**src/rtl/cpu_types_pkg.sv**
```systemverilog
// Shared types for the memory arbiter: word type, RAM status and arbiter FSM states.
package cpu_types_pkg;

  typedef logic [31:0] word_t;

  typedef enum logic [1:0] {
    RamFree   = 2'd0,
    RamBusy   = 2'd1,
    RamAccess = 2'd2,
    RamError  = 2'd3
  } ramstate_t;

  typedef enum logic [1:0] {
    StIdle,
    StDGrant,
    StIGrant
  } arb_state_t;

endpackage

```
**src/rtl/mem_arbiter_if.sv**
```systemverilog
// Cache-side request/response bus and shared RAM port seen by the two-core memory arbiter.
interface mem_arbiter_if;
  import cpu_types_pkg::*;

  logic      [1:0] iREN;
  word_t     [1:0] iaddr;
  logic      [1:0] iwait;
  word_t     [1:0] iload;

  logic      [1:0] dREN;
  logic      [1:0] dWEN;
  word_t     [1:0] daddr;
  word_t     [1:0] dstore;
  logic      [1:0] dwait;
  word_t     [1:0] dload;

  logic            ramREN;
  logic            ramWEN;
  word_t           ramaddr;
  word_t           ramstore;
  word_t           ramload;
  ramstate_t       ramstate;

  // Arbiter side.
  modport slave (
    input  iREN, iaddr, dREN, dWEN, daddr, dstore, ramload, ramstate,
    output iwait, iload, dwait, dload, ramREN, ramWEN, ramaddr, ramstore
  );

  // Caches and RAM side.
  modport master (
    output iREN, iaddr, dREN, dWEN, daddr, dstore, ramload, ramstate,
    input  iwait, iload, dwait, dload, ramREN, ramWEN, ramaddr, ramstore
  );

endinterface

```
**src/rtl/rr_select.sv**
```systemverilog
// Two-requester round-robin picker: on a tie the requester indexed by ptr_i wins.
module rr_select (
  input  logic [1:0] req_i,
  input  logic       ptr_i,
  output logic       grant_valid_o,
  output logic       grant_idx_o
);

  always_comb begin
    grant_valid_o = |req_i;
    grant_idx_o   = (&req_i) ? ptr_i : req_i[1];
  end

endmodule

```
**src/rtl/mem_arbiter.sv**
```systemverilog
// Two-core memory arbiter: dcache sequences hold the grant until released, icache is served one
// word per grant, and a saturating starvation counter lets a waiting icache outrank dcaches.
module mem_arbiter
  import cpu_types_pkg::*;
#(
  parameter int unsigned NCORES       = 2,
  parameter int unsigned STARVE_LIMIT = 16
) (
  input  logic          CLK,
  input  logic          n_rst,
  mem_arbiter_if.slave  bus
);

  localparam int unsigned SW = $clog2(STARVE_LIMIT + 1);
  typedef logic [SW-1:0] starve_t;

  arb_state_t        state_q, state_d;
  logic              owner_q, owner_d;
  logic              rr_d_q, rr_d_d;
  logic              rr_i_q, rr_i_d;
  starve_t           starve_q [NCORES];
  starve_t           starve_d [NCORES];
  logic [NCORES-1:0] starved;
  logic              i_done;

  logic d_valid, d_idx;
  logic i_valid, i_idx;

  rr_select u_rr_d (
    .req_i         (bus.dREN | bus.dWEN),
    .ptr_i         (rr_d_q),
    .grant_valid_o (d_valid),
    .grant_idx_o   (d_idx)
  );

  rr_select u_rr_i (
    .req_i         (bus.iREN),
    .ptr_i         (rr_i_q),
    .grant_valid_o (i_valid),
    .grant_idx_o   (i_idx)
  );

  always_comb begin
    for (int c = 0; c < NCORES; c++) begin
      starved[c] = bus.iREN[c] && (starve_q[c] >= starve_t'(STARVE_LIMIT));
    end
  end

  always_comb begin
    state_d      = state_q;
    owner_d      = owner_q;
    rr_d_d       = rr_d_q;
    rr_i_d       = rr_i_q;
    i_done       = 1'b0;
    bus.ramREN   = 1'b0;
    bus.ramWEN   = 1'b0;
    bus.ramaddr  = '0;
    bus.ramstore = '0;
    bus.iwait    = 2'b11;
    bus.dwait    = 2'b11;
    bus.iload    = '0;
    bus.dload    = '0;

    unique case (state_q)
      StIdle: begin
        if (|starved) begin
          owner_d = ~starved[0];
          state_d = StIGrant;
        end else if (d_valid) begin
          owner_d = d_idx;
          state_d = StDGrant;
        end else if (i_valid) begin
          owner_d = i_idx;
          state_d = StIGrant;
        end
      end

      StDGrant: begin
        if (bus.dREN[owner_q] | bus.dWEN[owner_q]) begin
          // A write takes precedence when both enables are held.
          bus.ramWEN   = bus.dWEN[owner_q];
          bus.ramREN   = bus.dREN[owner_q] & ~bus.dWEN[owner_q];
          bus.ramaddr  = bus.daddr[owner_q];
          bus.ramstore = bus.dstore[owner_q];
          if (bus.ramstate == RamAccess) begin
            bus.dwait[owner_q] = 1'b0;
            bus.dload[owner_q] = bus.ramload;
          end
        end else begin
          state_d = StIdle;
          rr_d_d  = ~owner_q;
        end
      end

      StIGrant: begin
        if (bus.iREN[owner_q]) begin
          bus.ramREN  = 1'b1;
          bus.ramaddr = bus.iaddr[owner_q];
          if (bus.ramstate == RamAccess) begin
            bus.iwait[owner_q] = 1'b0;
            bus.iload[owner_q] = bus.ramload;
            state_d            = StIdle;
            rr_i_d             = ~owner_q;
            i_done             = 1'b1;
          end
        end else begin
          state_d = StIdle;
        end
      end

      default: state_d = StIdle;
    endcase
  end

  // A core that currently holds the icache grant neither ages nor clears until it completes.
  always_comb begin
    for (int c = 0; c < NCORES; c++) begin
      starve_d[c] = starve_q[c];
      if (!bus.iREN[c]) begin
        starve_d[c] = '0;
      end else if (i_done && (owner_q == 1'(c))) begin
        starve_d[c] = '0;
      end else if ((state_q == StIGrant) && (owner_q == 1'(c))) begin
        starve_d[c] = starve_q[c];
      end else if (starve_q[c] < starve_t'(STARVE_LIMIT)) begin
        starve_d[c] = starve_q[c] + starve_t'(1);
      end
    end
  end

  always_ff @(posedge CLK or negedge n_rst) begin
    if (!n_rst) begin
      state_q <= StIdle;
      owner_q <= 1'b0;
      rr_d_q  <= 1'b0;
      rr_i_q  <= 1'b0;
      for (int c = 0; c < NCORES; c++) begin
        starve_q[c] <= '0;
      end
    end else begin
      state_q <= state_d;
      owner_q <= owner_d;
      rr_d_q  <= rr_d_d;
      rr_i_q  <= rr_i_d;
      for (int c = 0; c < NCORES; c++) begin
        starve_q[c] <= starve_d[c];
      end
    end
  end

endmodule

```
**src/flat_wrapper.sv**
```systemverilog
// flat-port wrapper written by rule: the top's interface ports become plain ports
module mem_arbiter_flat import cpu_types_pkg::*;
#(
  parameter int unsigned NCORES       = 2,
  parameter int unsigned STARVE_LIMIT = 16
)
  (CLK, n_rst, bus_iREN, bus_iaddr, bus_dREN, bus_dWEN, bus_daddr, bus_dstore, bus_ramload, bus_ramstate, bus_iwait, bus_iload, bus_dwait, bus_dload, bus_ramREN, bus_ramWEN, bus_ramaddr, bus_ramstore);
  mem_arbiter_if bus_i ();
  input  logic CLK;
  input  logic n_rst;
  input wire logic [$bits(bus_i.iREN)-1:0] bus_iREN;
  input wire logic [$bits(bus_i.iaddr)-1:0] bus_iaddr;
  input wire logic [$bits(bus_i.dREN)-1:0] bus_dREN;
  input wire logic [$bits(bus_i.dWEN)-1:0] bus_dWEN;
  input wire logic [$bits(bus_i.daddr)-1:0] bus_daddr;
  input wire logic [$bits(bus_i.dstore)-1:0] bus_dstore;
  input wire logic [$bits(bus_i.ramload)-1:0] bus_ramload;
  input wire logic [$bits(bus_i.ramstate)-1:0] bus_ramstate;
  output wire logic [$bits(bus_i.iwait)-1:0] bus_iwait;
  output wire logic [$bits(bus_i.iload)-1:0] bus_iload;
  output wire logic [$bits(bus_i.dwait)-1:0] bus_dwait;
  output wire logic [$bits(bus_i.dload)-1:0] bus_dload;
  output wire logic [$bits(bus_i.ramREN)-1:0] bus_ramREN;
  output wire logic [$bits(bus_i.ramWEN)-1:0] bus_ramWEN;
  output wire logic [$bits(bus_i.ramaddr)-1:0] bus_ramaddr;
  output wire logic [$bits(bus_i.ramstore)-1:0] bus_ramstore;
  assign bus_i.iREN = bus_iREN;
  assign bus_i.iaddr = bus_iaddr;
  assign bus_i.dREN = bus_dREN;
  assign bus_i.dWEN = bus_dWEN;
  assign bus_i.daddr = bus_daddr;
  assign bus_i.dstore = bus_dstore;
  assign bus_i.ramload = bus_ramload;
  assign bus_i.ramstate = bus_ramstate;
  assign bus_iwait = bus_i.iwait;
  assign bus_iload = bus_i.iload;
  assign bus_dwait = bus_i.dwait;
  assign bus_dload = bus_i.dload;
  assign bus_ramREN = bus_i.ramREN;
  assign bus_ramWEN = bus_i.ramWEN;
  assign bus_ramaddr = bus_i.ramaddr;
  assign bus_ramstore = bus_i.ramstore;
  mem_arbiter #(.NCORES(NCORES), .STARVE_LIMIT(STARVE_LIMIT)) u_core (.CLK(CLK), .n_rst(n_rst), .bus(bus_i));
endmodule
```
**config.mk**
```make
export PLATFORM = asap7
export DESIGN_NAME = mem_arbiter_flat
export DESIGN_NICKNAME = d
export VERILOG_FILES = /design/src/rtl/cpu_types_pkg.sv /design/src/rtl/mem_arbiter_if.sv /design/src/rtl/rr_select.sv /design/src/rtl/mem_arbiter.sv /design/src/flat_wrapper.sv
export SDC_FILE = /design/constraint.sdc
export NUM_CORES = 1
export LEC_CHECK = 0
export ABC_AREA = 1
export BUFFER_PORTS_ARGS = -buffer_cell BUFx3_ASAP7_75t_R
export CORE_ASPECT_RATIO = 0.6
export CORE_UTILIZATION = 40
export CORNER = WC
export CTS_CLUSTER_DIAMETER = 40
export CTS_CLUSTER_SIZE = 25
export DETAILED_ROUTE_END_ITERATION = 7
export GPL_TIMING_DRIVEN = 0
export PLACE_DENSITY = 0.91
export SYNTH_ARGS = -nofsm -noshare
export SYNTH_HDL_FRONTEND = slang
export SYNTH_SLANG_ARGS = --single-unit
```
**constraint.sdc**
```tcl
# times in ps, capacitances in fF
create_clock -name CLK -period 675 [get_ports CLK]
set_clock_uncertainty 20 [all_clocks]
set_input_delay 135 -clock CLK [delete_from_list [all_inputs] [get_ports CLK]]
set_output_delay 135 -clock CLK [all_outputs]
set_load 1 [all_outputs]
```
**asap7_excerpts/config.mk**
```make
# Some lines of asap7/config.mk
# A value set with ?= is a default, which the design's own settings replace.
export DONT_USE_CELLS          = *x1p*_ASAP7* *xp*_ASAP7*
export DONT_USE_CELLS          += SDF* ICG*
export PLACE_DENSITY ?= 0.60
export MIN_ROUTING_LAYER       ?= M2
export MIN_CLK_ROUTING_LAYER   ?= M4
export MAX_ROUTING_LAYER       ?= M7
```
**asap7_excerpts/tech.lef**
```lef
# Some lines of asap7/lef/asap7_tech_1x_201209.lef
LAYER M1
  TYPE ROUTING ;
  DIRECTION VERTICAL ;
  PITCH 0.036 ;
  WIDTH 0.018 ;
END M1
LAYER M2
  TYPE ROUTING ;
  DIRECTION HORIZONTAL ;
  WIDTH 0.018 ;
  PITCH 0.045 0.036 ;
END M2
LAYER M3
  TYPE ROUTING ;
  DIRECTION VERTICAL ;
  PITCH 0.036 ;
  WIDTH 0.018 ;
END M3
LAYER M4
  TYPE ROUTING ;
  DIRECTION HORIZONTAL ;
  PITCH 0.048 ;
  WIDTH 0.024 ;
END M4
LAYER M5
  TYPE ROUTING ;
  DIRECTION VERTICAL ;
  PITCH 0.048 ;
  WIDTH 0.024 ;
END M5
LAYER M6
  TYPE ROUTING ;
  DIRECTION HORIZONTAL ;
  PITCH 0.064 ;
  WIDTH 0.032 ;
END M6
LAYER M7
  TYPE ROUTING ;
  DIRECTION VERTICAL ;
  PITCH 0.064 ;
  WIDTH 0.032 ;
  TYPE ROUTING ;
  DIRECTION VERTICAL ;
END M7
# Some lines of asap7/lef/asap7sc7p5t_28_R_1x_220121a.lef
SITE asap7sc7p5t
  CLASS CORE ;
  SIZE 0.054 BY 0.270 ;
END asap7sc7p5t
```
**asap7_excerpts/setRC.tcl**
```tcl
# Some lines of asap7/setRC.tcl
# Resistance in kohm and capacitance in fF, per um of wire. Final timing uses extracted values instead.
set_layer_rc -layer M2 -resistance 4.62311E-02 -capacitance 1.84542E-01
set_layer_rc -layer M3 -resistance 3.63251E-02 -capacitance 1.53955E-01
set_layer_rc -layer M4 -resistance 2.03083E-02 -capacitance 1.89434E-01
set_layer_rc -layer M5 -resistance 1.93005E-02 -capacitance 1.71593E-01
set_layer_rc -layer M6 -resistance 1.18619E-02 -capacitance 1.76146E-01
set_layer_rc -layer M7 -resistance 1.25311E-02 -capacitance 1.47030E-01
set_wire_rc -signal -resistance 3.23151E-02 -capacitance 1.73323E-01
set_wire_rc -clock -resistance 5.13971E-02 -capacitance 1.44549E-01
```
**asap7_excerpts/cells.lib**
```liberty
/* Excerpt of the cell library that the flow read, with its values unchanged. It holds, for a
   selection of cell families, the type with the most total area after synthesis of the first run.
   Some cells of the worst setup path after layout of the first run are included. Some of that
   path's arcs have their delay table, with only the index points near the path's slews and loads.
   All files have the units and conditions of the first. Other cells, attributes and tables are
   omitted. */
/* asap7/lib/NLDM/asap7sc7p5t_AO_RVT_SS_nldm_211120.lib.gz */
library (asap7sc7p5t_AO_RVT_SS_nldm_211120) {
  delay_model : table_lookup;
  capacitive_load_unit (1,ff);
  leakage_power_unit : "1pW";
  time_unit : "1ps";
  voltage_unit : "1V";
  nom_temperature : 100;
  nom_voltage : 0.63;
  operating_conditions (PVT_0P63V_100C) {
    process : 1;
    temperature : 100;
    voltage : 0.63;
  }
  cell (AOI21x1_ASAP7_75t_R) {
    area : 0.11664;
    leakage_power () {
      value : 1808.77;
    }
    pin (Y) {
      direction : output;
      function : "(!A1 * !B) + (!A2 * !B)";
    }
    pin (A1) {
      direction : input;
      capacitance : 1.02945;
    }
    pin (A2) {
      direction : input;
      capacitance : 0.885352;
    }
    pin (B) {
      direction : input;
      capacitance : 1.06635;
    }
  }
}
/* asap7/lib/NLDM/asap7sc7p5t_INVBUF_RVT_SS_nldm_220122.lib.gz */
library (asap7sc7p5t_INVBUF_RVT_SS_nldm_211120) {
  lu_table_template (delay_template_7x7_x1) {
    variable_1 : input_net_transition;
    variable_2 : total_output_net_capacitance;
  }
  cell (BUFx3_ASAP7_75t_R) {
    area : 0.08748;
    pin (Y) {
      direction : output;
      function : "A";
      timing () {
        related_pin : "A";
        timing_sense : positive_unate;
        timing_type : combinational;
        cell_fall (delay_template_7x7_x1) {
          index_1 ("40, 80");
          index_2 ("1.44, 2.88");
          values ( \
            "37.0392, 40.4033", \
            "47.6339, 51.3206" \
          );
        }
      }
    }
    pin (A) {
      direction : input;
      capacitance : 0.587707;
    }
  }
  cell (BUFx4f_ASAP7_75t_R) {
    area : 0.11664;
    pin (Y) {
      direction : output;
      function : "A";
      timing () {
        related_pin : "A";
        timing_sense : positive_unate;
        timing_type : combinational;
        cell_fall (delay_template_7x7_x1) {
          index_1 ("20, 40");
          index_2 ("2.88, 5.76");
          values ( \
            "31.4615, 36.0107", \
            "38.3985, 42.9951" \
          );
        }
      }
    }
    pin (A) {
      direction : input;
      capacitance : 0.948612;
    }
  }
  cell (INVx2_ASAP7_75t_R) {
    area : 0.05832;
    pin (Y) {
      direction : output;
      function : "!A";
      timing () {
        related_pin : "A";
        timing_sense : negative_unate;
        timing_type : combinational;
        cell_rise (delay_template_7x7_x1) {
          index_1 ("20, 40, 80");
          index_2 ("2.88, 5.76, 11.52");
          values ( \
            "19.3887, 28.6687, 47.0249", \
            "26.0429, 36.1645, 54.5015", \
            "34.8508, 49.1032, 69.9361" \
          );
        }
      }
    }
    pin (A) {
      direction : input;
      capacitance : 1.10936;
    }
  }
}
/* asap7/lib/NLDM/asap7sc7p5t_SEQ_RVT_SS_nldm_220123.lib */
library (asap7sc7p5t_SEQ_RVT_SS_nldm_220123) {
  lu_table_template (delay_template_7x7) {
    variable_1 : input_net_transition;
    variable_2 : total_output_net_capacitance;
  }
  cell (DFFASRHQNx1_ASAP7_75t_R) {
    area : 0.37908;
    pin (QN) {
      direction : output;
      function : "IQN";
      timing () {
        related_pin : "CLK";
        timing_sense : non_unate;
        timing_type : rising_edge;
        cell_fall (delay_template_7x7) {
          index_1 ("10, 20, 40");
          index_2 ("0.72, 1.44, 2.88");
          values ( \
            "82.1774, 91.5516, 105.75", \
            "85.879, 95.2297, 109.433", \
            "92.7843, 102.134, 116.347" \
          );
        }
      }
    }
    pin (CLK) {
      direction : input;
      capacitance : 0.433982;
    }
    pin (D) {
      direction : input;
      capacitance : 0.527811;
    }
    pin (RESETN) {
      direction : input;
      capacitance : 0.704025;
    }
    pin (SETN) {
      direction : input;
      capacitance : 1.02641;
    }
    ff (IQN,IQNN) {
      clear : "!SETN";
      clocked_on : "CLK";
      next_state : "!D";
      preset : "!RESETN";
    }
  }
}
/* asap7/lib/NLDM/asap7sc7p5t_SIMPLE_RVT_SS_nldm_211120.lib.gz */
library (asap7sc7p5t_SIMPLE_RVT_SS_nldm_211120) {
  lu_table_template (delay_template_7x7_x1) {
    variable_1 : input_net_transition;
    variable_2 : total_output_net_capacitance;
  }
  cell (AND2x2_ASAP7_75t_R) {
    area : 0.08748;
    leakage_power () {
      value : 2258.46;
    }
    pin (Y) {
      direction : output;
      function : "(A * B)";
    }
    pin (A) {
      direction : input;
      capacitance : 0.447496;
    }
    pin (B) {
      direction : input;
      capacitance : 0.490388;
    }
  }
  cell (NAND2x1_ASAP7_75t_R) {
    area : 0.08748;
    leakage_power () {
      value : 1019.9;
    }
    pin (Y) {
      direction : output;
      function : "(!A) + (!B)";
    }
    pin (A) {
      direction : input;
      capacitance : 0.924899;
    }
    pin (B) {
      direction : input;
      capacitance : 0.924444;
    }
  }
  cell (NOR2x1_ASAP7_75t_R) {
    area : 0.08748;
    pin (Y) {
      direction : output;
      function : "(!A * !B)";
      timing () {
        related_pin : "A";
        timing_sense : negative_unate;
        timing_type : combinational;
        cell_fall (delay_template_7x7_x1) {
          index_1 ("40, 80, 160");
          index_2 ("2.88, 5.76");
          values ( \
            "35.9602, 49.8647", \
            "49.1963, 65.5221", \
            "68.5181, 90.6727" \
          );
        }
      }
    }
    pin (A) {
      direction : input;
      capacitance : 0.940205;
    }
    pin (B) {
      direction : input;
      capacitance : 0.955654;
    }
  }
  cell (NOR3x1_ASAP7_75t_R) {
    area : 0.16038;
    leakage_power () {
      value : 1710.42;
    }
    pin (Y) {
      direction : output;
      function : "(!A * !B * !C)";
      timing () {
        related_pin : "C";
        timing_sense : negative_unate;
        timing_type : combinational;
        cell_fall (delay_template_7x7_x1) {
          index_1 ("80, 160");
          index_2 ("0.72, 1.44");
          values ( \
            "39.6988, 45.216", \
            "55.9695, 63.5235" \
          );
        }
      }
    }
    pin (A) {
      direction : input;
      capacitance : 1.23665;
    }
    pin (B) {
      direction : input;
      capacitance : 1.19875;
    }
    pin (C) {
      direction : input;
      capacitance : 1.15363;
    }
  }
}
```
# Word level (Yosys, flattened, before mapping)
# Index checks and enable logic that the tools add are counted.
[classes]
n_addsub = 2
n_lt_le_gt_ge = 6
eq_ne = 10
mux = 59
bitwise = 9
n_reduce_logical = 20
[ops]
columns = ["operator", "count"]
rows = [
  ["$mux W32", 11],
  ["$mux W64", 5],
  ["$and A64 B64 Y64", 1],
  ["$pmux W32 S2", 1],
  ["$mux W5", 8],
  ["$demux W32 S1", 1],
  ["$mux W2", 11],
  ["$mux W1", 19],
  ["$reduce_and A2 Y1", 6],
  ["$add A5 B1 Y5 const B", 2],
  ["$ge A5 B5 Y1 const B", 2],
  ["$lt A5 B5 Y1 const B", 2],
  ["$ne A3 B2 Y1 const B", 3],
  ["$logic_and A1 B1 Y1", 7],
  ["$ne A3 B1 Y1 const B", 2],
  ["$pmux W2 S3", 1],
  ["$reduce_and A3 Y1", 2],
  ["$reduce_or A2 Y1", 3],
  ["$eq A2 B2 Y1 const B", 2],
  ["$ne A4 B1 Y1 const B", 1],
  ["$not A1 Y1", 4],
  ["$reduce_bool A3 Y1", 1],
  ["$eq A2 B1 Y1 const B", 1],
  ["$logic_not A2 Y1", 1],
  ["other kinds (9)", 9],
]
[word_totals]
ff_bits = 15
in_bits = 234
out_inout_bits = 198
word_cells = 112

# Depth between registers and ports, before layout
# Gate-level depths: netlist of the first run.
[logic_depth]
word_depth = 8
depth_mapped = 8

# By module
# From an unflattened synthesis of the first run, not the netlist that was laid out.
[hier_totals]
hier_cells = 604
area_unflattened_um2 = 59.268
[by_module_without_submodules]
columns = ["mod", "instances", "cells_each", "area_per_inst_um2"]
rows = [
  ["mem_arbiter", 1, 596, 58.655],
  ["rr_select", 2, 4, 0.306],
]

# Worst setup path before layout of the first run
# No wires, ideal clock.
[synth_timing]
kind = "input -> output"
from = "input port bus_ramstate[0]"
to = "output port bus_dload[33]"
arrival_ps = 369.9
required_ps = 520.0
path_slack_ps = 150.1
stages = 6
path_cell_list = "INVx1 NAND2x1 INVx1 NAND2x1 BUFx2 NOR3x1"
[synth_via]
elab_chain_len = 4
[synth_lines]
columns = ["item", "line", "text"]
rows = [
  ["start, declared", "flat_wrapper.sv:18", "input wire logic [$bits(bus_i.ramstate)-1:0] bus_ramstate;"],
  ["$eq A2 B2 Y1", "mem_arbiter.sv:85", "if (bus.ramstate == RamAccess) begin"],
  ["$mux W64", "mem_arbiter.sv:85", ""],
  ["$mux W64", "mem_arbiter.sv:79", "if (bus.dREN[owner_q] | bus.dWEN[owner_q]) begin"],
  ["$mux W64", "mem_arbiter.sv:64", "unique case (state_q)"],
  ["end, declared", "flat_wrapper.sv:22", "output wire logic [$bits(bus_i.dload)-1:0] bus_dload;"],
]
# Every way passes these cells.

# Final worst setup path of the first run
[layout_timing]
from = "register u_core.owner_q"
to = "output port bus_dload[15]"
[layout_via]
elab_chain_len = 8
word_cells_on_any_way = 14
[layout_lines]
columns = ["item", "line", "text"]
rows = [
  ["start, declared", "mem_arbiter.sv:18", "logic owner_q, owner_d;"],
  ["start signal, assigned", "mem_arbiter.sv:142", "owner_q <= owner_d;"],
  ["$lt A1 B2 Y1 (not written as such) or $ge A1 B1 Y1 (tied branches)", "mem_arbiter.sv:87", "bus.dload[owner_q] = bus.ramload;"],
  ["$logic_and A1 B1 Y1 (not written as such)", "mem_arbiter.sv:87", ""],
  ["$mux W32 (not written as such)", "mem_arbiter.sv:87", ""],
  ["$demux W32 S1", "mem_arbiter.sv:87", ""],
  ["$and A64 B64 Y64 (no source line)", "-", ""],
  ["$mux W64", "mem_arbiter.sv:85", ""],
  ["$mux W64 *", "mem_arbiter.sv:79", ""],
  ["$mux W64 *", "mem_arbiter.sv:64", ""],
]
# Mark *: on every way between the ends. The rest lies on a longest branch, timed or not. The select of a mux whose other input is x is not followed.

# Use of the excerpt's cells after synthesis of the first run
[synth_cells_by_type]
columns = ["cell", "count", "area_um2"]
rows = [
  ["NOR3x1", 64, 10.264],
  ["NOR2x1", 111, 9.710],
  ["AOI21x1", 73, 8.515],
  ["NAND2x1", 93, 8.136],
  ["AND2x2", 69, 6.036],
  ["DFFASRHQNx1", 15, 5.686],
  ["BUFx4f", 9, 1.050],
  ["BUFx3", 8, 0.700],
  ["INVx2", 1, 0.058],
  ["other types (15)", 199, 16.796],
  ["all cells", 642, 66.951],
]

# Slew, load and delay along the final worst setup path of the first run
# Loads are pin plus wire capacitance. Wire resistance can move a delay away from a plain table lookup.
[layout_launch]
kind = "register -> output"
launch_clock_arrival_ps = 71.5
[layout_arcs]
columns = ["cell", "arc", "edge_in_out", "wire_delay_in_ps", "input_transition_ps", "fanout", "load_fF", "cell_delay_ps", "out_arrival_ps"]
rows = [
  ["DFFASRHQNx1", "CLK -> QN", "rise -> fall", 0.0, 29.0, 1, 1.01, 92.7, 164.3],
  ["BUFx4f", "A -> Y", "fall -> fall", 0.1, 38.4, 5, 5.36, 41.7, 206.0],
  ["INVx3", "A -> Y", "fall -> rise", 0.3, 21.5, 10, 8.82, 29.2, 235.5],
  ["NOR2x1", "A -> Y", "rise -> fall", 0.7, 48.2, 4, 5.13, 49.6, 285.7],
  ["INVx2", "A -> Y", "fall -> rise", 0.7, 65.2, 7, 6.63, 46.9, 333.3],
  ["BUFx2", "A -> Y", "rise -> rise", 1.3, 62.2, 10, 13.41, 79.6, 414.2],
  ["NOR3x1", "C -> Y", "rise -> fall", 3.7, 108.1, 1, 1.17, 49.3, 467.2],
  ["BUFx3", "A -> Y", "fall -> fall", 0.3, 46.2, 1, 1.38, 38.5, 506.0],
]
[layout_path_end]
arrival_ps = 506.2
required_ps = 520.0
path_slack_ps = 13.8

==> results of run 1 <==
## flip-flops by register name, indices dropped and copies added, names as in the netlist
signal,count
u_core.starve_q,10
u_core.state_q,2
u_core.owner_q,1
u_core.rr_d_q,1
u_core.rr_i_q,1
## power by group through the flow
stage | Clock [mW] | Combinational (mW) | Sequential (mW)
floorplan | 0 | 0.280 | 0.0275
global placement | 0 | 0.415 | 0.0279
detailed placement | 0 | 0.418 | 0.0281
CTS | 0.0142 | 0.419 | 0.0277
global route | 0.0148 | 0.438 | 0.0280
finish | 0.0141 | 0.420 | 0.0277
## cells in the mapped netlist
| library cell | instances | area share [%] |
|---|---|---|
| OA21x2 | 2 | 0.30 |
| NAND2x2 | 1 | 0.22 |
| OAI21x1 | 50 | 8.7 |
| AND2x2 | 69 | 9.0 |
| OR2x2 | 3 | 0.39 |
| BUFx4f | 9 | 1.6 |
| INVx2 | 1 | 0.087 |
| BUFx2 | 34 | 3.7 |
| AND3x1 | 3 | 0.39 |
| NAND2x1 | 93 | 12 |
| AOI211x1 | 1 | 0.26 |
| XOR2x2 | 5 | 1.2 |
| NOR3x1 | 64 | 15 |
| BUFx3 | 8 | 1.0 |
| NAND3x1 | 3 | 0.72 |
| AOI21x1 | 73 | 13 |
| INVx3 | 1 | 0.11 |
| INVx1 | 56 | 3.7 |
| NOR2x1 | 111 | 15 |
| OAI22x1 | 1 | 0.22 |
| BUFx6f | 2 | 0.44 |
| AO21x1 | 36 | 4.7 |
| DFFASRHQNx1 | 15 | 8.5 |
| TIEHIx1 | 1 | 0.065 |
## kinds of logic (layout without fill, tap and decap cells)
logic type	Yosys count	after routing	share of synthesized area, %
compound gates	163	163	26.9
xor+xnor	5	5	1.20
buf+inv	111	546	10.6
flops	15	15	8.49
other cells	1	15	0.0653
simple gates	347	347	52.7
## critical path, delay by kind of cell, from the launching register on
kind	cells	cell delay (ps)
AND/OR/NAND/NOR	2	99
flip-flops	1	93
buffers and inverters	5	236
## metal layers
layer | up-vias | track usage (%) | wire length [um] | share of wire, %
M1 | 2931 | - | - | -
M2 | 3770 | 29.8 | 894 | 33
M3 | 741 | 25.4 | 1110 | 41
M4 | 313 | 7.61 | 439 | 16
M5 | 0 | 7.37 | 294 | 11
M6 | 0 | 0 | 0 | 0
M7 | - | 0 | 0 | 0
## through the flow
| step | std cells | utilization, % | area [um2] | setup WS, ps |
|---|---|---|---|---|
| 2_1_floorplan | 656 | - | 67.6 | 150 |
| 3_3_place_gp | 1159 | 66.4 | 107 | 45.7 |
| 3_5_place_dp | 1159 | 66.4 | 107 | 45.4 |
| 4_1_cts | 1163 | 66.6 | 108 | 11.6 |
| 5_1_grt | 1163 | 66.7 | 108 | 1.36 |
| 6_report | 1163 | 66.7 | 108 | 13.8 |
## area by class of cell
type	instances	area [um2]	area share, %
Buffer	53	4.59	4.26
Clock buffer	4	0.379	0.352
Multi-Input combinational cell	515	54.1	50.2
Timing Repair Buffer	431	37.7	35.0
Inverter	58	2.58	2.39
Sequential cell	15	5.69	5.27
Tap cell	72	2.10	1.95
Tie cell	15	0.656	0.609
## worst paths after layout
check | startpoint | end | slack (ps) | cells past startpoint
max | u_core.owner_q$_DFFE_PN0P_ | bus_dload[15] | 14 | 7
min | n_rst | u_core.starve_q[5]$_DFFE_PN0P_ | 40 | 1
max reg2reg | u_core.owner_q$_DFFE_PN0P_ | u_core.starve_q[7]$_DFFE_PN0P_ | 236 | 7
min reg2reg | u_core.starve_q[9]$_DFFE_PN0P_ | u_core.starve_q[9]$_DFFE_PN0P_ | 72 | 1
max in group asynchronous | n_rst | u_core.starve_q[9]$_DFFE_PN0P_ | 572 | 1
min in group CLK | u_core.starve_q[9]$_DFFE_PN0P_ | u_core.starve_q[9]$_DFFE_PN0P_ | 72 | 1
## repair_timing
action / 4_1_cts / 5_1_grt
endpoints found under the hold margin: 0 / 0
endpoints found under the setup margin: 0 / 6
resized for setup: 0 / 3
## placed cells by master (no fill, tap or decap), types with 34 or more instances in the layout
cell	Yosys	layout
OAI21x1	50	50
BUFx2	34	34
AND2x2	69	69
NOR3x1	64	64
NOR2x1	111	111
INVx1	56	56
BUFx3	8	438
NAND2x1	93	93
AOI21x1	73	73
AO21x1	36	36
==> impl_metrics.csv, run 1 <==
group,metric,value,unit
outcome,outcome,"complete, no violations",
clock_network,cts_setup_buffers,0,
floorplan,pin_count,432,
synthesis,synth.cell_area,67.0,um2
synthesis,syn-instance-count,642,
timing,slew_headroom,56.2,%
drt,dr.pass1.iters,3,
clock_network,clkTransAtPathRegs,29,ps
synthesis,avgSynthCellArea,0.104,um2
clock_network,clk_latency,72,ps
global_routing,grt_pass1_wl,4040,um
floorplan,dieHeight,12.0,um
clock_network,clockRootBuffer,"BUFx4",
drt,vias,7755,
timing,max_freq,1510,MHz
power_and_ir_drop,peakVddDrop,2.80,mV
power_and_ir_drop,p_clk_share,3.0,%
power_and_ir_drop,p_comb_share,91.0,%
global_routing,grt_pass1_vias,7147,
drt,ant_nets,0,
job,cap_violations,0,
critical_path,cp_slowest_cell,"DFFASRHQNx1",
global_routing,overflow,0,
power_and_ir_drop,p_int,0.214,mW
layout,nets,1326,
critical_path,cp_data_required_time,520,ps
clock_network,cts_tree,"done",
timing,fin_hold_ws,39.7,ps
hold_path,worstHoldPathType,"input port to asynchronous set/reset pin",
timing,maxSlewViolCount,0,
critical_path,worstPathCellList,"BUFx4f, INVx3, NOR2x1, INVx2, BUFx2, NOR3x1, BUFx3",
power_and_ir_drop,p_leak,1640,nW
synthesis,ys_ff_latch,15,
global_routing,grt_start_max_net_pins,16,
timing,finalSetupViolations,0,
clock_network,cts_buffers,3,
placement,portBuffers,431,
synthesis,ys_seq_area_share,8.49,%
clock_network,cts_buffer_depth,2,
floorplan,rows,36,
timing,worst_slew_pin_slew,140,ps
layout,drive_gt1_share,52.2,%
power_and_ir_drop,power_switching,0.247,mW
synthesis,yosysUniqueCellTypes,24,
power_and_ir_drop,power,0.462,mW
floorplan,die_w,18.7,um
placement,place.gp.congestion,0.625,
synthesis,yosysWarnings,1,
drt,drc,0,
floorplan,dieArea,225,um2
timing,rsz0062_at_grt,"false",
critical_path,cp-end-kind,"primary output",
power_and_ir_drop,power.share.switching,53.4,%
timing,tns,0,ps
critical_path,start_kind,"register",
layout,antenna_cells,0,
clock_network,cts.sink_count,15,
critical_path,crit_arrival,506,ps
power_and_ir_drop,p_seq_share,6.0,%
drt,drt_iter0_drc,131,
timing,fin_crit_sh,97.9,%
timing,finalHoldViolCount,0,
timing,min_period,661,ps
floorplan,coreArea,162,um2
critical_path,criticalPathCategory,"register to primary output",
critical_path,crit_fanout,10,
layout,syn_to_final_growth,61.0,%
layout,fillCellCount,929,
drt,routed_wl,2740,um
global_routing,track_usage,14.2,%
clock_network,holdBufCountCts,0,
critical_path,critPathMaxStageDelay,93,ps
floorplan,initial_core_util,41.4,%
power_and_ir_drop,power_per_cell_area,4290,nW/um2
drt,wl_per_cell,2.36,um
placement,hpwlAfterDp,2430,um
clock_network,h-tree-depth,1,
drt,route.detailed.vias_per_inst,6.67,
No activity file was read; power rests on OpenSTA's default activity.
==> run 2, diff against run 1 <==
--- a/config.mk
+++ b/config.mk
@@ -5,16 +5,16 @@
 export SDC_FILE = /design/constraint.sdc
 export NUM_CORES = 1
 export LEC_CHECK = 0
-export ABC_AREA = 1
+export ABC_AREA = 0
 export BUFFER_PORTS_ARGS = -buffer_cell BUFx3_ASAP7_75t_R
-export CORE_ASPECT_RATIO = 0.6
-export CORE_UTILIZATION = 40
+export CORE_AREA = 1 1 13.9 14.1
 export CORNER = WC
 export CTS_CLUSTER_DIAMETER = 40
 export CTS_CLUSTER_SIZE = 25
 export DETAILED_ROUTE_END_ITERATION = 7
+export DIE_AREA = 0 0 14.9 15.1
 export GPL_TIMING_DRIVEN = 0
-export PLACE_DENSITY = 0.91
+export PLACE_DENSITY = 0.86
 export SYNTH_ARGS = -nofsm -noshare
 export SYNTH_HDL_FRONTEND = slang
 export SYNTH_SLANG_ARGS = --single-unit
==> run 2 against run 1 <==
Die area hardly changed. Largest cell class is now non-clock buffers. Sequential cell count stayed put. First-iteration DRC count is 37% lower. Combinational power is 13% lower.
==> impl_metrics.csv, run 2 <==
group,metric,value,unit
outcome,outcome,"complete, no violations",
critical_path,start_kind,"register",
drt,dr.pass1.iters,4,
timing,slew_headroom,69.6,%
power_and_ir_drop,power_switching,0.155,mW
layout,final_common_cell,"BUFx3",
synthesis,synth_area_leaders,"AND2x2 35%, AO21x1 16%, DFFASRHQNx1 9.8%, BUFx2 7.9%, AND2x4 7.8%",
clock_network,clockRootBuffer,"BUFx4",
drt,route.detailed.vias_per_inst,6.34,
timing,maxSlewViolCount,0,
synthesis,yosysUniqueCellTypes,33,
synthesis,ys_seq_area_share,9.83,%
synthesis,synth_compound_area_share,26.0,%
critical_path,cp_slowest_cell,"DFFASRHQNx1",
synthesis,synth_fa_ha_area_share,0,%
power_and_ir_drop,p_int,0.247,mW
placement,portBuffers,430,
global_routing,overflow,0,
clock_network,cts_buffers,3,
floorplan,pin_count,432,
layout,final_cell_mix,"444 x BUFx3, 233 x AND2x2, 107 x AO21x1, 64 x BUFx2, 35 x AO32x1",
critical_path,crit_buf_inv,3,
power_and_ir_drop,p_clk_share,3.4,%
critical_path,r2r_cells,7,
critical_path,worstPathCellList,"INVx3, OR3x1, AND4x2, AND3x4, BUFx3, AND2x2, BUFx3",
timing,max_freq,1540,MHz
floorplan,dieArea,225,um2
layout,drive_gt1_share,78.7,%
synthesis,synth-simple-area-share,49.9,%
global_routing,track_usage,12.8,%
synthesis,synth_comb_area_leader,"simple AND/OR/NAND/NOR gates",
layout,final_area,99.3,um2
clock_network,clk_latency,71,ps
timing,finalSetupViolations,0,
synthesis,ys.flop_type,"DFFASRHQNx1",
layout,fillCellCount,949,
drt,ant_nets,0,
power_and_ir_drop,power_per_cell_area,4060,nW/um2
critical_path,cpMostUsedCell,"BUFx3",
floorplan,rows,48,
clock_network,holdBufCountCts,0,
synthesis,synth.cell_area,57.9,um2
clock_network,cts_setup_buffers,0,
clock_network,clkTransAtPathRegs,28,ps
critical_path,critPathMaxStageDelay,126,ps
synthesis,synthDominantCellAreaShare,35.2,%
power_and_ir_drop,power.share.switching,38.3,%
power_and_ir_drop,power,0.403,mW
drt,drt_iter0_drc,82,
drt,wl_m4,477,um
critical_path,crit_fanout,10,
synthesis,syn-instance-count,575,
synthesis,synth_top_cells_by_count,"233 x AND2x2, 107 x AO21x1, 63 x BUFx2, 35 x AO32x1, 31 x AND2x4",
synthesis,avgSynthCellArea,0.101,um2
floorplan,initial_core_util,34.7,%
critical_path,r2r_slack,237,ps
floorplan,die_w,14.9,um
power_and_ir_drop,peakVddDrop,1.05,mV
synthesis,yosysMostFrequentCell,"AND2x2",
global_routing,grt_start_max_net_pins,16,
clock_network,ctsResizeCount,0,
power_and_ir_drop,p_comb_share,90.8,%
critical_path,cp_data_required_time,520,ps
critical_path,crit_arrival,495,ps
floorplan,coreArea,167,um2
timing,min_period,650,ps
critical_path,cp_top_family,"simple AND/OR/NAND/NOR gates",
power_and_ir_drop,p_seq_share,5.8,%
power_and_ir_drop,p_leak,1830,nW
clock_network,cts_buffer_depth,2,
drt,wl_per_cell,2.24,um
drt,vias,7089,
clock_network,cts.sink_count,15,
timing,rsz0062_at_grt,"false",
layout,regMostFlops,"u_core.starve_q",
clock_network,h-tree-depth,1,
hold_path,worstHoldPathType,"input port to asynchronous set/reset pin",
layout,biggestRegsByFlops,"u_core.starve_q (10), u_core.state_q (2)",
drt,drc,0,
layout,antenna_cells,0,
global_routing,grt_pass1_wl,3690,um
floorplan,dieHeight,15.1,um
placement,hpwlAfterDp,2160,um
critical_path,criticalPathCategory,"register to primary output",
synthesis,ys_ff_latch,15,
drt,routed_wl,2510,um
global_routing,grt_pass1_vias,6987,
timing,finalHoldViolCount,0,
job,cap_violations,0,
critical_path,r2r_end,"u_core.starve_q[7]$_DFFE_PN0P_",
drt,dr_wl_m3,1040,um
critical_path,cp-end-kind,"primary output",
drt,m2_length,785,um
synthesis,synth_top_area_cell,"AND2x2",
timing,worst_slew_pin_slew,97.4,ps
clock_network,cts_tree,"done",
placement,place.gp.congestion,0.638,
synthesis,async_flop_share,100,%
critical_path,timing.rr.start,"u_core.state_q[1]$_DFFE_PN0P_",
layout,syn_to_final_growth,71.6,%
layout,largest_reg_flops,10,
timing,fin_crit_sh,96.3,%
placement,place_area,98.9,um2
timing,tns,0,ps
synthesis,yosysWarnings,1,
synthesis,synth_xor_xnor_area_share,0.579,%
layout,nets,1258,
==> run 2: cell count changes after synthesis, moves of 6 or more <==
cell,before,now
BUFx4f,9,0
AO21x1,36,107
BUFx2,34,63
AND2x2,69,233
AND2x4,0,31
BUFx3,8,14
NOR3x1,64,0
AO32x1,0,35
AOI21x1,73,1
NOR2x1,111,4
OR3x1,0,7
NAND2x1,93,8
OAI21x1,50,4
INVx1,56,10
==> run 2: cells by family after synthesis <==
| logic type | count (synthesis) |
|---|---|
| flops | 15 |
| compound gates | 155 |
| buf+inv | 99 |
| other cells | 1 |
| xor+xnor | 2 |
| simple gates | 303 |
==> run 2: final cells by class <==
class | instances | area, um2 | area share [%]
inverters | 15 | 0.831 | 0.837
repair buffers | 430 | 37.6 | 37.9
flip-flops and latches | 15 | 5.69 | 5.73
well taps | 96 | 2.80 | 2.82
multi-input cells | 460 | 44.2 | 44.6
tie cells | 15 | 0.656 | 0.661
plain buffers | 84 | 7.07 | 7.12
clock buffers | 4 | 0.379 | 0.382
==> run 2: how the worst max path moves through the flow <==
stage | from | end | slack [ps] | depth (start not counted)
4_1_cts | u_core.owner_q$_DFFE_PN0P_ | bus_ramstore[15] | 21 | 7
5_1_grt | u_core.owner_q$_DFFE_PN0P_ | bus_ramstore[20] | 2 | 7
6_report | u_core.owner_q$_DFFE_PN0P_ | bus_dload[37] | 25 | 7
3_3_place_gp | bus_ramstate[0] | bus_iload[40] | 76 | 8
3_5_place_dp | bus_ramstate[0] | bus_iload[40] | 78 | 8
2_1_floorplan | bus_ramstate[0] | bus_iload[33] | 159 | 6
==> run 2: power by group through the flow <==
stage	combinational [mW]	clock (mW)	sequential [mW]
floorplan	0.243	0	0.0231
global placement	0.365	0	0.0237
detailed placement	0.367	0	0.0238
CTS	0.368	0.0138	0.0234
global route	0.382	0.0148	0.0237
finish	0.366	0.0138	0.0234
==> run 2: layer usage <==
metal	vias up	part of all wire, %	GRT usage, %
M1	2765	-	-
M2	3439	31	24.3
M3	684	42	24.0
M4	201	19	9.68
M5	0	8.1	5.25
M6	0	0	0
M7	-	0	0
==> run 2: per-stage QoR <==
step | hold WS (ps) | worst slack (ps) | util, % | std cells
floorplan | 60.7 | 159 | - | 589
global placement | 68.3 | 76.5 | 59.4 | 1115
detailed placement | 69.9 | 77.7 | 59.4 | 1115
CTS | 41.9 | 21.2 | 59.6 | 1119
global route | 39.9 | 1.74 | 59.6 | 1119
finish | 41.1 | 24.7 | 59.6 | 1119
